`src/rtl/mul8_seq_pkg.sv`:
```
// Shared types and step tables for the sequential 8x8 multiplier.
// Each step multiplies one nibble pair and shifts the partial product into place.
package mul8_seq_pkg;

    typedef enum logic [1:0] {
        IDLE = 2'd0,
        RUN  = 2'd1,
        DONE = 2'd2
    } state_t;

    localparam int unsigned STEP_W = 2;
    localparam logic [STEP_W-1:0] LAST_STEP = 2'd3;

    // Bit i set means step i takes the high nibble of that operand.
    localparam logic [3:0] X_HI_STEPS = 4'b1100;
    localparam logic [3:0] Y_HI_STEPS = 4'b1010;

    localparam logic [3:0] SHIFT_TABLE [4] = '{4'd0, 4'd4, 4'd4, 4'd8};

endpackage

```
`src/rtl/add.sv`:
```
// N-bit ripple-style natural adder with carry in and carry out.
module add #(
    parameter int unsigned N = 8
) (
    input  logic [N-1:0] a,
    input  logic [N-1:0] b,
    input  logic         c_in,
    output logic [N-1:0] s,
    output logic         c_out
);

    assign {c_out, s} = {1'b0, a} + {1'b0, b} + {{N{1'b0}}, c_in};

endmodule

```
`src/rtl/mul_add_nat.sv`:
```
// Natural 4x4 multiply plus 4-bit addend; the 8-bit result cannot overflow (max 240).
module mul_add_nat (
    input  logic [3:0] a,
    input  logic [3:0] b,
    input  logic [3:0] c,
    output logic [7:0] p
);

    assign p = ({4'h0, a} * {4'h0, b}) + {4'h0, c};

endmodule

```
`src/rtl/mul8_seq.sv`:
```
// Sequential 8x8 natural multiplier: one shared 4x4 unit, four steps per product,
// behind a start/done handshake.
module mul8_seq
    import mul8_seq_pkg::*;
#(
    parameter bit EARLY_EXIT = 1'b0
) (
    input  logic        clock,
    input  logic        reset,
    input  logic        start,
    input  logic [7:0]  x,
    input  logic [7:0]  y,
    output logic        ready,
    output logic        busy,
    output logic        done,
    output logic [15:0] m
);

    state_t            state;
    logic [STEP_W-1:0] step;
    logic [7:0]        xr;
    logic [7:0]        yr;
    logic [15:0]       acc;

    logic [3:0]        a_nib;
    logic [3:0]        b_nib;
    logic [7:0]        p;
    logic [15:0]       addend;
    logic [15:0]       sum;
    logic              sum_carry_unused;
    logic              zero_op;

    always_comb begin
        a_nib  = X_HI_STEPS[step] ? xr[7:4] : xr[3:0];
        b_nib  = Y_HI_STEPS[step] ? yr[7:4] : yr[3:0];
        addend = {8'h00, p} << SHIFT_TABLE[step];
    end

    mul_add_nat u_mul (
        .a (a_nib),
        .b (b_nib),
        .c (4'h0),
        .p (p)
    );

    // Partial sums peak at 0xFE01, so the carry out is never set.
    add #(
        .N (16)
    ) u_add (
        .a     (acc),
        .b     (addend),
        .c_in  (1'b0),
        .s     (sum),
        .c_out (sum_carry_unused)
    );

    assign zero_op = (x == 8'h00) || (y == 8'h00);

    always_ff @(posedge clock) begin
        if (reset) begin
            state <= IDLE;
            step  <= '0;
            xr    <= 8'h00;
            yr    <= 8'h00;
            acc   <= 16'h0000;
            m     <= 16'h0000;
        end else begin
            unique case (state)
                IDLE: begin
                    if (start) begin
                        xr   <= x;
                        yr   <= y;
                        acc  <= 16'h0000;
                        step <= '0;
                        if (EARLY_EXIT && zero_op) begin
                            m     <= 16'h0000;
                            state <= DONE;
                        end else begin
                            state <= RUN;
                        end
                    end
                end
                RUN: begin
                    acc <= sum;
                    if (step == LAST_STEP) begin
                        m     <= sum;
                        step  <= '0;
                        state <= DONE;
                    end else begin
                        step <= step + 2'd1;
                    end
                end
                DONE: state <= IDLE;
                default: state <= IDLE;
            endcase
        end
    end

    assign ready = (state == IDLE);
    assign busy  = (state == RUN) || (state == DONE);
    assign done  = (state == DONE);

endmodule

```
`config.mk`:
```
export PLATFORM = asap7
export DESIGN_NAME = mul8_seq
export DESIGN_NICKNAME = d
export VERILOG_FILES = /design/src/rtl/mul8_seq_pkg.sv /design/src/rtl/add.sv /design/src/rtl/mul_add_nat.sv /design/src/rtl/mul8_seq.sv
export SDC_FILE = /design/constraint.sdc
export NUM_CORES = 1
export LEC_CHECK = 0
export BUFFER_PORTS_ARGS = -buffer_cell BUFx2_ASAP7_75t_R
export CAP_MARGIN = 10
export CORE_AREA = 1.5 1.5 13 13.2
export CORNER = TC
export DETAILED_ROUTE_END_ITERATION = 10
export DIE_AREA = 0 0 14.5 14.7
export PLACE_DENSITY = 0.65
export SETUP_SLACK_MARGIN = 30.0
export SLEW_MARGIN = 10
export SYNTH_ARGS = -nofsm -noshare
export SYNTH_HDL_FRONTEND = slang
export SYNTH_SLANG_ARGS = --single-unit
```
`constraint.sdc`:
```
# times in ps, capacitances in fF
create_clock -name clock -period 1150 [get_ports clock]
set_clock_uncertainty 20 [all_clocks]
set_input_delay 115 -clock clock [delete_from_list [all_inputs] [get_ports clock]]
set_output_delay 115 -clock clock [all_outputs]
set_load 1 [all_outputs]
```
==> qor.yml, run 1 <==
power:
  vdd_ir_drop_max_v: 0.000668
  leakage_nw: 58.4
  p_per_area_nw_per_um2: 2030
logic_synthesis:
  synthTopCellsByCount: "DFFHQNx1 (52), INVx1 (51), NAND2x1 (38), AND2x2 (34), OA211x2 (32)"
  syn_avg_cell_area_sq_um: 0.125
  async_reset_ff_frac: 0
  syn-cell-area_sq_um: 59.8
  synth.distinct_cells: 43
  ys.flop_type: "DFFHQNx1"
  synth-seq-cells: 52
  synth_nets: 505
  synth_largest_area_cell: "DFFHQNx1"
  yosysWarnings: 1
  synth.area.top_cells: "DFFHQNx1 (25%), OA211x2 (6.2%), XNOR2x2 (5.9%), NAND2x1 (5.6%), AND2x2 (5.0%)"
  synthMostInstantiatedCell: "DFFHQNx1"
  synth_cells: 479
  synth_seq_area_share: 0.254
  synth_top_cell_area_share: 0.254
critical_path:
  reg2reg_depth: 20
  critical_path_class: "flop to flop"
  r2r_slack_ps: 253
  path_max_fanout: 13
  worstSetupStartpointType: "flop"
  crit_required_ps: 1177
  endpoint_kind: "flop"
  worst-endpoint-arrival_ps: 925
grt:
  grtUsageTotal: 0.0675
  grt_pass1_vias: 3935
  grt_max_degree: 40
  grt_pass1_wl_um: 1900
  overflow: 0
min_path:
  whs_path_depth: 2
  hold_class: "flop to flop"
layout:
  final.fill_count: 676
  nets: 524
  antennaDiodeCount: 0
  drive_gt1_frac: 0.395
  syn2layout_area_growth_pct: 6.46
  register_area_sq_um: 15.2
  multi_input_area_sq_um: 39.9
floorplanning:
  die_area_sq_um: 213
  core_area_sq_um: 130
  num_rows: 42
  ios: 38
  start_util: 0.460
  die_h_um: 14.7
  die_w_um: 14.5
clock_network:
  clk_path_buf_depth: 2
  postCtsResizedCells: 0
  cts_root_buf: "BUFx4"
  numCtsBuffers: 5
  cts_tree: "built"
  insertion_delay_ps: 61
  path_clk_slew_ps: 31
  post-cts-setup-buffers: 0
  htree_num_levels: 2
  cts_sinks: 52
  hold_buffers: 0
timing:
  tightest_slew_ps: 177
  fmax_mhz: 1110
  finalMaxSlewViolations: 0
  setup_viol: 0
  fin_crit_ps: 897
  fin_tns_setup_ps: 0
  worst_hold_slack_ps: 45.7
  finalCritPeriodShare: 0.780
  rsz0062_at_grt: "false"
  slew_headroom: 0.446
  finalHoldViolations: 0
job:
  maxCapViolations: 0
detailed_routing:
  drtAntennaViolNets: 0
  via_per_inst: 7.32
  wl_um: 1170
  vias: 4267
  first_pass_iters: 3
  drt-wirelength-per-cell_um: 2.01
  drc: 0
  drt_iter0_markers: 59
place:
  hpwl_um: 905
  gp_congestion: 0.556
  io_buffers: 37
run_status:
  outcome: "finished clean"
## worst max-delay path, stage by stage (launching register included)
cell and delay, ps:
DFFHQNx1 100, INVx2 42, AOI21x1 51, AND2x2 38, XNOR2x2 38, XNOR2x2 28
FAx1 120, INVx1 35, FAx1 37, XNOR2x2 37, OA211x2 42, OA31x2 28
OAI21x1 17, INVx1 19, FAx1 39, MAJx2 38, MAJx2 25, AO21x1 28
AND5x1 50, OA21x2 26, AO221x1 20
## metrics by stage
| stage | util | total power [mW] | std cells | area, sq um | setup slack [ps] |
|---|---|---|---|---|---|
| floorplan | - | 0.0989 | 479 | 59.8 | 348 |
| global placement | 0.484 | 0.103 | 575 | 62.8 | 270 |
| detailed placement | 0.484 | 0.103 | 575 | 62.8 | 256 |
| CTS | 0.490 | 0.130 | 583 | 63.6 | 255 |
| global route | 0.490 | 0.133 | 583 | 63.6 | 220 |
| finish | 0.490 | 0.129 | 583 | 63.6 | 253 |
## registers in the layout, indices dropped and copies added (netlist names)
signal / count
m: 16
state: 2
step: 2
xr: 8
acc: 16
yr: 8
## metal layers
metal | global-route usage | wire length, um
M5 | 0.0103 | 13
M6 | 0 | 0
M3 | 0.138 | 577
M2 | 0.159 | 496
M4 | 0.0176 | 84
M7 | 0 | 0
## cell usage in the layout, fill, tap and decap left out, types with 2 or more instances in the layout
cell type / instances
FAx1: 7
OR2x2: 12
INVx1: 51
NOR2x1: 20
AO22x1: 7
BUFx3: 2
NAND2x1: 38
OA211x2: 32
BUFx4: 5
BUFx2: 37
OR3x1: 14
AOI21x1: 18
NAND3x1: 2
OAI22x1: 5
XOR2x2: 6
OR4x1: 8
OA21x2: 14
AOI22x1: 2
AO21x1: 25
AO31x2: 2
AND2x2: 34
DFFHQNx1: 52
NOR3x1: 5
OA31x2: 4
AND4x1: 8
AOI211x1: 4
MAJx2: 10
AO32x1: 11
XNOR2x2: 22
OAI21x1: 5
AO211x2: 7
AND3x1: 13
AO221x1: 4
INVx2: 2
## cell type report
type                            count  share of cell area
Multi-Input combinational cell    346               0.627
Sequential cell                    52               0.238
Tap cell                           84              0.0385
Clock buffer                        6             0.00985
Timing Repair Buffer               39              0.0451
Inverter                           54              0.0383
Clock inverter                      2             0.00275
## cells by family (layout without fill, tap and decap cells)
group | after synthesis | after routing | synth area share
XOR/XNOR | 29 | 29 | 0.0780
flip-flops | 52 | 52 | 0.254
buffers and inverters | 81 | 101 | 0.0785
adder cells (fa/ha/maj) | 17 | 17 | 0.0459
AO/OA/AOI/OAI | 143 | 143 | 0.300
AND/OR/NAND/NOR | 157 | 157 | 0.244
## report_power, final
part           internal, mW  switching, mW
clock                0.0105         0.0182
combinational        0.0182         0.0240
sequential           0.0559        0.00232
## worst paths after layout
path                     endpoint                 start
min reg2reg    m[14]$_SDFFE_PP0P_    m[14]$_SDFFE_PP0P_
min            m[14]$_SDFFE_PP0P_    m[14]$_SDFFE_PP0P_
max reg2reg  acc[15]$_SDFFE_PP0P_  step[0]$_SDFFE_PP0P_
max          acc[15]$_SDFFE_PP0P_  step[0]$_SDFFE_PP0P_
(Power assumes the default switching activity.)
==> run 2: changes to the inputs <==
--- a/config.mk
+++ b/config.mk
@@ -11,7 +11,7 @@
 export CORNER = TC
 export DETAILED_ROUTE_END_ITERATION = 10
 export DIE_AREA = 0 0 14.5 14.7
-export PLACE_DENSITY = 0.65
+export PLACE_DENSITY = 0.68
 export SETUP_SLACK_MARGIN = 30.0
 export SLEW_MARGIN = 10
 export SYNTH_ARGS = -nofsm -noshare
==> constraint.sdc (replaced) <==
# times in ps, capacitances in fF
create_clock -name clock -period 785 [get_ports clock]
set_clock_uncertainty 20 [all_clocks]
set_input_delay 78.5 -clock clock [delete_from_list [all_inputs] [get_ports clock]]
set_output_delay 78.5 -clock clock [all_outputs]
set_load 1 [all_outputs]
==> run 2 against run 1 <==
Sequential share of layout area decreased by 0.53 points; critical path depth unchanged; fmax rose by 23%; setup slack worse by 200 ps; power rose by 46%; combinational power increased by 59%; first-iteration DRC count increased by 31%; clock-buffer cell count decreased by 1; final cell count increased by 2.7%; largest cell class unchanged; largest power group unchanged.
==> qor.yml, run 2 (synthesis results as in run 1) <==
run_status:
  outcome: "finished clean"
min_path:
  hold_start: "reset"
  worstHoldEndpoint: "acc[5]$_SDFFE_PP0P_"
  hold_class: "input pin to flop"
  whs_path_depth: 2  # unchanged
timing:
  slew_headroom: 0.443  # -0.00314
  fmax_mhz: 1370  # +23%
  fin_crit_ps: 729  # -168 ps
  setup_viol: 0  # unchanged
  finalCritPeriodShare: 0.929  # +0.148
  fin_tns_setup_ps: 0  # unchanged
  worst_hold_slack_ps: 25.5  # -20.2 ps
  rsz0062_at_grt: "false"
  finalMaxSlewViolations: 0  # unchanged
  setup_ws_ps: 56.0  # -197 ps
  tightest_slew_ps: 178  # +1.00 ps
  finalHoldViolations: 0  # unchanged
grt:
  grt_max_degree: 45  # +13%
  grt_pass1_vias: 4017  # +2.1%
  grt_pass1_wl_um: 1920  # +0.95%
  overflow: 0  # unchanged
  grtUsageTotal: 0.0682  # +0.000747
clock_network:
  cts_root_buf: "BUFx4"
  numCtsBuffers: 5  # unchanged
  clk_path_buf_depth: 2  # unchanged
  cts_tree: "built"
  htree_num_levels: 2  # unchanged
  insertion_delay_ps: 60  # about the same
  cts_sinks: 52  # unchanged
  hold_buffers: 0  # unchanged
  path_clk_slew_ps: 29  # -2 ps
critical_path:
  cpPeakStageDelay_ps: 83  # -37 ps
  crit_required_ps: 813  # -364 ps
  crit_path_top_delay_cell: "DFFHQNx2"
  critical_path_class: "flop to flop"
  path_max_fanout: 8  # -5
  cp_cell_sequence: "AND2x2, AOI21x1, AND2x4, XNOR2x2, XNOR2x2, FAx1, INVx1, FAx1, XNOR2x2, OA211x2, OA31x2, OAI21x1, INVx1, FAx1, MAJx2, MAJx2, AO21x1, AND5x1, OA21x2, AO221x1"
  rr_endpoint: "acc[15]$_SDFFE_PP0P_"
  endpoint_kind: "flop"
  critPathBufInv: 2  # -1
  r2r_start: "step[1]$_SDFFE_PP0P_"
  worst-endpoint-arrival_ps: 757  # -168 ps
  reg2reg_depth: 20  # unchanged
  r2r_slack_ps: 56  # -197 ps
  critical-path-top-delay-family: "compound AO/OA/AOI/OAI gates"
  worstSetupStartpointType: "flop"
place:
  io_buffers: 37  # unchanged
  placed_area_sq_um: 63.9  # +1.7%
  dp_slack_ps: 3.76  # -252 ps
  place_inst: 586  # +1.9%
  hpwl_um: 927  # +2.4%
  gp_congestion: 0.546  # -1.8%
layout:
  syn2layout_area_growth_pct: 8.98
  drive_gt1_frac: 0.416  # +0.0207
  antennaDiodeCount: 0  # unchanged
  nets: 542  # +3.4%
  postLayoutCellArea_sq_um: 65.1  # +2.4%
  top_regs: "acc: 16 flops, m: 16 flops"
  final.fill_count: 675  # -0.15%
  layout_common_cells: "INVx1 (51), DFFHQNx1 (51), NAND2x1 (38)"
  final_cells: 599  # +2.7%
  postLayoutCoreUtil: 0.502  # +0.0116
floorplanning:
  ios: 38  # unchanged
  die_w_um: 14.5  # unchanged
  die_area_sq_um: 213  # unchanged
  die_h_um: 14.7  # unchanged
  core_area_sq_um: 130  # unchanged
  start_util: 0.460  # unchanged
  num_rows: 42  # unchanged
power:
  p_sw_frac: 0.339  # -0.00525
  internal_power_mw: 0.125  # +48%
  p_seq_frac: 0.450  # about the same
  netSwitchingPower_mw: 0.0642  # +44%
  p_clk_frac: 0.194  # -0.028
  combPwrFrac: 0.356  # +0.029
  leakage_nw: 61.1  # +4.6%
  p_per_area_nw_per_um2: 2900  # +43%
  total_power_mw: 0.189  # +46%
  vdd_ir_drop_max_v: 0.000784  # +17%
detailed_routing:
  wl_um: 1180  # +1.0%
  via_per_inst: 7.28  # -0.48%
  m2_length_um: 470  # -5.2%
  drc: 0  # unchanged
  routed-wl-m3_um: 601  # +4.2%
  dr_wl_m4_um: 99  # +18%
  drt_iter0_markers: 77  # +31%
  first_pass_iters: 4  # +1
  drt-wirelength-per-cell_um: 1.98  # -1.7%
  vias: 4363  # +2.2%
  drtAntennaViolNets: 0  # unchanged
job:
  maxCapViolations: 0  # unchanged
run 2: timing repair:
action | CTS | global route
gates resized for setup | 1 | 1
setup buffers | 2 | 5
pin swaps | 1 | 2
endpoints found under the setup margin | 10 | 5
hold endpoints to repair | 0 | 0
run 2: area by class of cell:
type | instances | area, sq um | share of cell area
clock buffers | 5 | 0.510 | 0.00783
inverters | 54 | 2.45 | 0.0376
well taps | 84 | 2.45 | 0.0376
clock inverters | 1 | 0.0729 | 0.00112
repair buffers | 57 | 4.45 | 0.0683
flip-flops and latches | 52 | 15.2 | 0.233
multi-input cells | 346 | 40.0 | 0.615
run 2: power groups by stage:
stage / Clock, mW / Sequential [mW] / Combinational [mW]
after floorplan: 0 / 0.0878 / 0.0573
after global placement: 0 / 0.0885 / 0.0648
after detailed placement: 0 / 0.0885 / 0.0654
after CTS: 0.0376 / 0.0851 / 0.0663
after global routing: 0.0395 / 0.0852 / 0.0703
final: 0.0367 / 0.0850 / 0.0673
run 2: routing by layer:
metal  vias up  track usage  share of wire
M7           -            0              0
M6           0            0              0
M5           0       0.0103          0.011
M4          21       0.0196          0.084
M3         219        0.144           0.51
M2        2389        0.154           0.40
M1        1734            -              -
run 2: worst register-to-register path: stages, from the launching register on:
cell	delay (ps)
DFFHQNx2	83
AND2x2	34
AOI21x1	17
AND2x4	25
XNOR2x2	36
XNOR2x2	31
FAx1	50
INVx1	21
FAx1	33
XNOR2x2	44
OA211x2	41
OA31x2	29
OAI21x1	16
INVx1	16
FAx1	37
MAJx2	34
MAJx2	25
AO21x1	31
AND5x1	51
OA21x2	26
AO221x1	19
run 2: worst max-delay path by stage:
stage / startpoint / slack [ps] / cells after the start / to
5_1_grt: step[1]$_SDFFE_PP0P_ / 33 / 20 / acc[15]$_SDFFE_PP0P_
2_1_floorplan: step[0]$_SDFFE_PP0P_ / 8 / 21 / m[15]$_SDFFE_PP0P_
3_5_place_dp: step[1]$_SDFFE_PP0P_ / 4 / 15 / acc[14]$_SDFFE_PP0P_
4_1_cts: step[1]$_SDFFE_PP0P_ / 38 / 20 / m[15]$_SDFFE_PP0P_
3_3_place_gp: step[1]$_SDFFE_PP0P_ / 19 / 15 / acc[14]$_SDFFE_PP0P_
6_report: step[1]$_SDFFE_PP0P_ / 56 / 20 / acc[15]$_SDFFE_PP0P_
==> run 3: changes to the inputs <==
--- a/config.mk
+++ b/config.mk
@@ -7,13 +7,15 @@
 export LEC_CHECK = 0
 export BUFFER_PORTS_ARGS = -buffer_cell BUFx2_ASAP7_75t_R
 export CAP_MARGIN = 10
-export CORE_AREA = 1.5 1.5 13 13.2
+export CORE_AREA = 1.5 1.5 13.2 13.4
 export CORNER = TC
 export DETAILED_ROUTE_END_ITERATION = 10
-export DIE_AREA = 0 0 14.5 14.7
+export DIE_AREA = 0 0 14.7 14.9
 export PLACE_DENSITY = 0.68
 export SETUP_SLACK_MARGIN = 30.0
 export SLEW_MARGIN = 10
 export SYNTH_ARGS = -nofsm -noshare
 export SYNTH_HDL_FRONTEND = slang
+export SYNTH_HIERARCHICAL = 1
+export SYNTH_MINIMUM_KEEP_SIZE = 0
 export SYNTH_SLANG_ARGS = --single-unit
==> run 3 against run 2 <==
The flow now finishes with violations (negative setup slack); power rose by 23%; routed wire length shrank 14%; clock power is 45% higher; setup slack got worse by 71 ps; combinational power rose by 38%; sequential share of layout area fell by 1.4 points; final area is 6.2% higher; global-route usage fell by 0.95 points; final cell count increased by 10%; clock-buffer cell count increased by 3; fmax down 8.9%; via count fell by 5.9%; highest routed layer unchanged.
==> qor.yml, run 3 <==
run_status:
  outcome: "complete, but fails checks"
  violations: "negative setup slack"
critical_path:
  crit_required_ps: 814  # about the same
  r2r_start: "step[1]$_SDFFE_PP0P_"
  crit_top_cell: "AO21x1"
  critPathBufInv: 3  # +1
  cpPeakStageDelay_ps: 67  # -16 ps
  worstSetupStartpointType: "flop"
  path_max_fanout: 3  # -5
  critical-path-top-delay-family: "adder cells"
  reg2reg_depth: 25  # +25%
  endpoint_kind: "flop"
  r2r_slack_ps: -15  # -71 ps
  rr_endpoint: "acc[12]$_SDFFE_PP0P_"
  crit_path_top_delay_cell: "FAx1"
  critical_path_class: "flop to flop"
  worst-endpoint-arrival_ps: 830  # +73 ps
min_path:
  hold_start: "reset"
  worstHoldEndpoint: "step[1]$_SDFFE_PP0P_"
  hold_class: "input pin to flop"
  whs_path_depth: 2  # unchanged
layout:
  layout_common_cells: "INVx1 (73), AND2x2 (57), DFFHQNx1 (52)"
  multi_input_area_sq_um: 39.8  # -0.58%
  top_regs: "acc: 16 flops, m: 16 flops"
  drive_gt1_frac: 0.503  # +0.0871
  antennaDiodeCount: 0  # unchanged
  register_area_sq_um: 15.2  # about the same
  syn2layout_area_growth_pct: 13.0
  final.fill_count: 708  # +4.9%
  layout_commonest_cell: "INVx1"
  postLayoutCoreUtil: 0.511  # +0.00929
  nets: 598  # +10%
logic_synthesis:
  syn_avg_cell_area_sq_um: 0.121  # -2.8%
  syn-cell-area_sq_um: 61.3  # +2.5%
  synth_cells: 505  # +5.4%
  yosysWarnings: 34  # +33
timing:
  finalMaxSlewViolations: 0  # unchanged
  tightest_slew_ps: 132  # -46.6 ps
  setup_viol: 4  # +4
  finalCritPeriodShare: 1.02  # +0.0911
  setup_ws_ps: -15.5  # -71.5 ps
  finalHoldViolations: 0  # unchanged
  worst_hold_slack_ps: 10.5  # -15.0 ps
  rsz0062_at_grt: "true"
  fmax_mhz: 1250  # -8.9%
  slew_headroom: 0.589  # +0.146
  fin_tns_setup_ps: -33.0  # -33.0 ps
  fin_crit_ps: 800  # +71.5 ps
power:
  total_power_mw: 0.232  # +23%
  vdd_ir_drop_max_v: 0.00157  # +100%
  p_per_area_nw_per_um2: 3350  # +16%
  leakage_nw: 70.3  # +15%
floorplanning:
  die_h_um: 14.9  # +1.4%
  ios: 38  # unchanged
  core_area_sq_um: 135  # +4.3%
  num_rows: 43  # +2.4%
  die_w_um: 14.7  # +1.4%
  start_util: 0.452  # -0.00816
  die_area_sq_um: 219  # +2.8%
clock_network:
  path_clk_slew_ps: 29  # about the same
  cts_sinks: 52  # unchanged
  htree_num_levels: 2  # unchanged
  insertion_delay_ps: 61  # about the same
  numCtsBuffers: 5  # unchanged
  cts_root_buf: "BUFx4"
  hold_buffers: 0  # unchanged
  cts_tree: "built"
  clk_path_buf_depth: 2  # unchanged
detailed_routing:
  via_per_inst: 6.23  # -14%
  m2_length_um: 403  # -14%
  first_pass_iters: 3  # -1
  wl_um: 1020  # -14%
  drt_iter0_markers: 117  # +52%
  drc: 0  # unchanged
  dr_wl_m4_um: 60  # -39%
  vias: 4105  # -5.9%
  drt-wirelength-per-cell_um: 1.55  # -22%
  drtAntennaViolNets: 0  # unchanged
  routed-wl-m3_um: 538  # -10%
grt:
  grt_pass1_wl_um: 1730  # -9.6%
  grt_pass1_vias: 3962  # -1.4%
  grt_max_degree: 50  # +11%
  grtUsageTotal: 0.0587  # -0.00955
  overflow: 0  # unchanged
place:
  gp_congestion: 0.545  # -0.24%
  hpwl_um: 816  # -12%
  io_buffers: 37  # unchanged
  dp_slack_ps: -31.1  # -34.8 ps
job:
  maxCapViolations: 0  # unchanged
run 3: worst max path at each step:
stage	slack (ps)	depth (start not counted)	startpoint	to
after floorplan	-74	27	step[1]$_SDFFE_PP0P_	acc[12]$_SDFFE_PP0P_
after global placement	-19	25	step[1]$_SDFFE_PP0P_	acc[12]$_SDFFE_PP0P_
after detailed placement	-31	25	step[1]$_SDFFE_PP0P_	acc[12]$_SDFFE_PP0P_
after CTS	-19	25	step[1]$_SDFFE_PP0P_	acc[12]$_SDFFE_PP0P_
after global routing	-46	25	step[1]$_SDFFE_PP0P_	acc[12]$_SDFFE_PP0P_
final	-15	25	step[1]$_SDFFE_PP0P_	acc[12]$_SDFFE_PP0P_
run 3: timing repair:
action | 4_1_cts | 5_1_grt
setup buffers | 5 | 1
setup endpoints to repair | 19 | 20
pin swaps | 21 | 11
resized for setup | 12 | 2
run 3: report_power, final:
| group | switching [mW] | total (mW) | internal [mW] |
|---|---|---|---|
| Clock | 0.0254 | 0.0532 | 0.0278 |
| Sequential | 0.00283 | 0.0862 | 0.0833 |
| Combinational | 0.0444 | 0.0927 | 0.0482 |
| Total | 0.0726 | 0.232 | 0.159 |
run 3: metal layers:
metal  vias up  part of all wire  global-route usage
M1        1771                 -                   -
M2        2193              0.40               0.121
M3         123              0.53               0.126
M4          18             0.059              0.0214
M5           0             0.018              0.0144
M6           0                 0                   0
M7           -                 0                   0
run 3: per-stage QoR:
stage | instances | area, sq um
2_1_floorplan | 515 | 62.2
5_1_grt | 659 | 69.2
6_report | 659 | 69.2
3_3_place_gp | 643 | 66.8
4_1_cts | 656 | 68.8
3_5_place_dp | 643 | 66.8
run 3: cell type report:
cell class,instances,area share
multi-input cells,344,0.575
well taps,86,0.0362
tie cells,11,0.00695
repair buffers,76,0.0925
flip-flops and latches,52,0.219
clock buffers,8,0.0164
inverters,82,0.0537
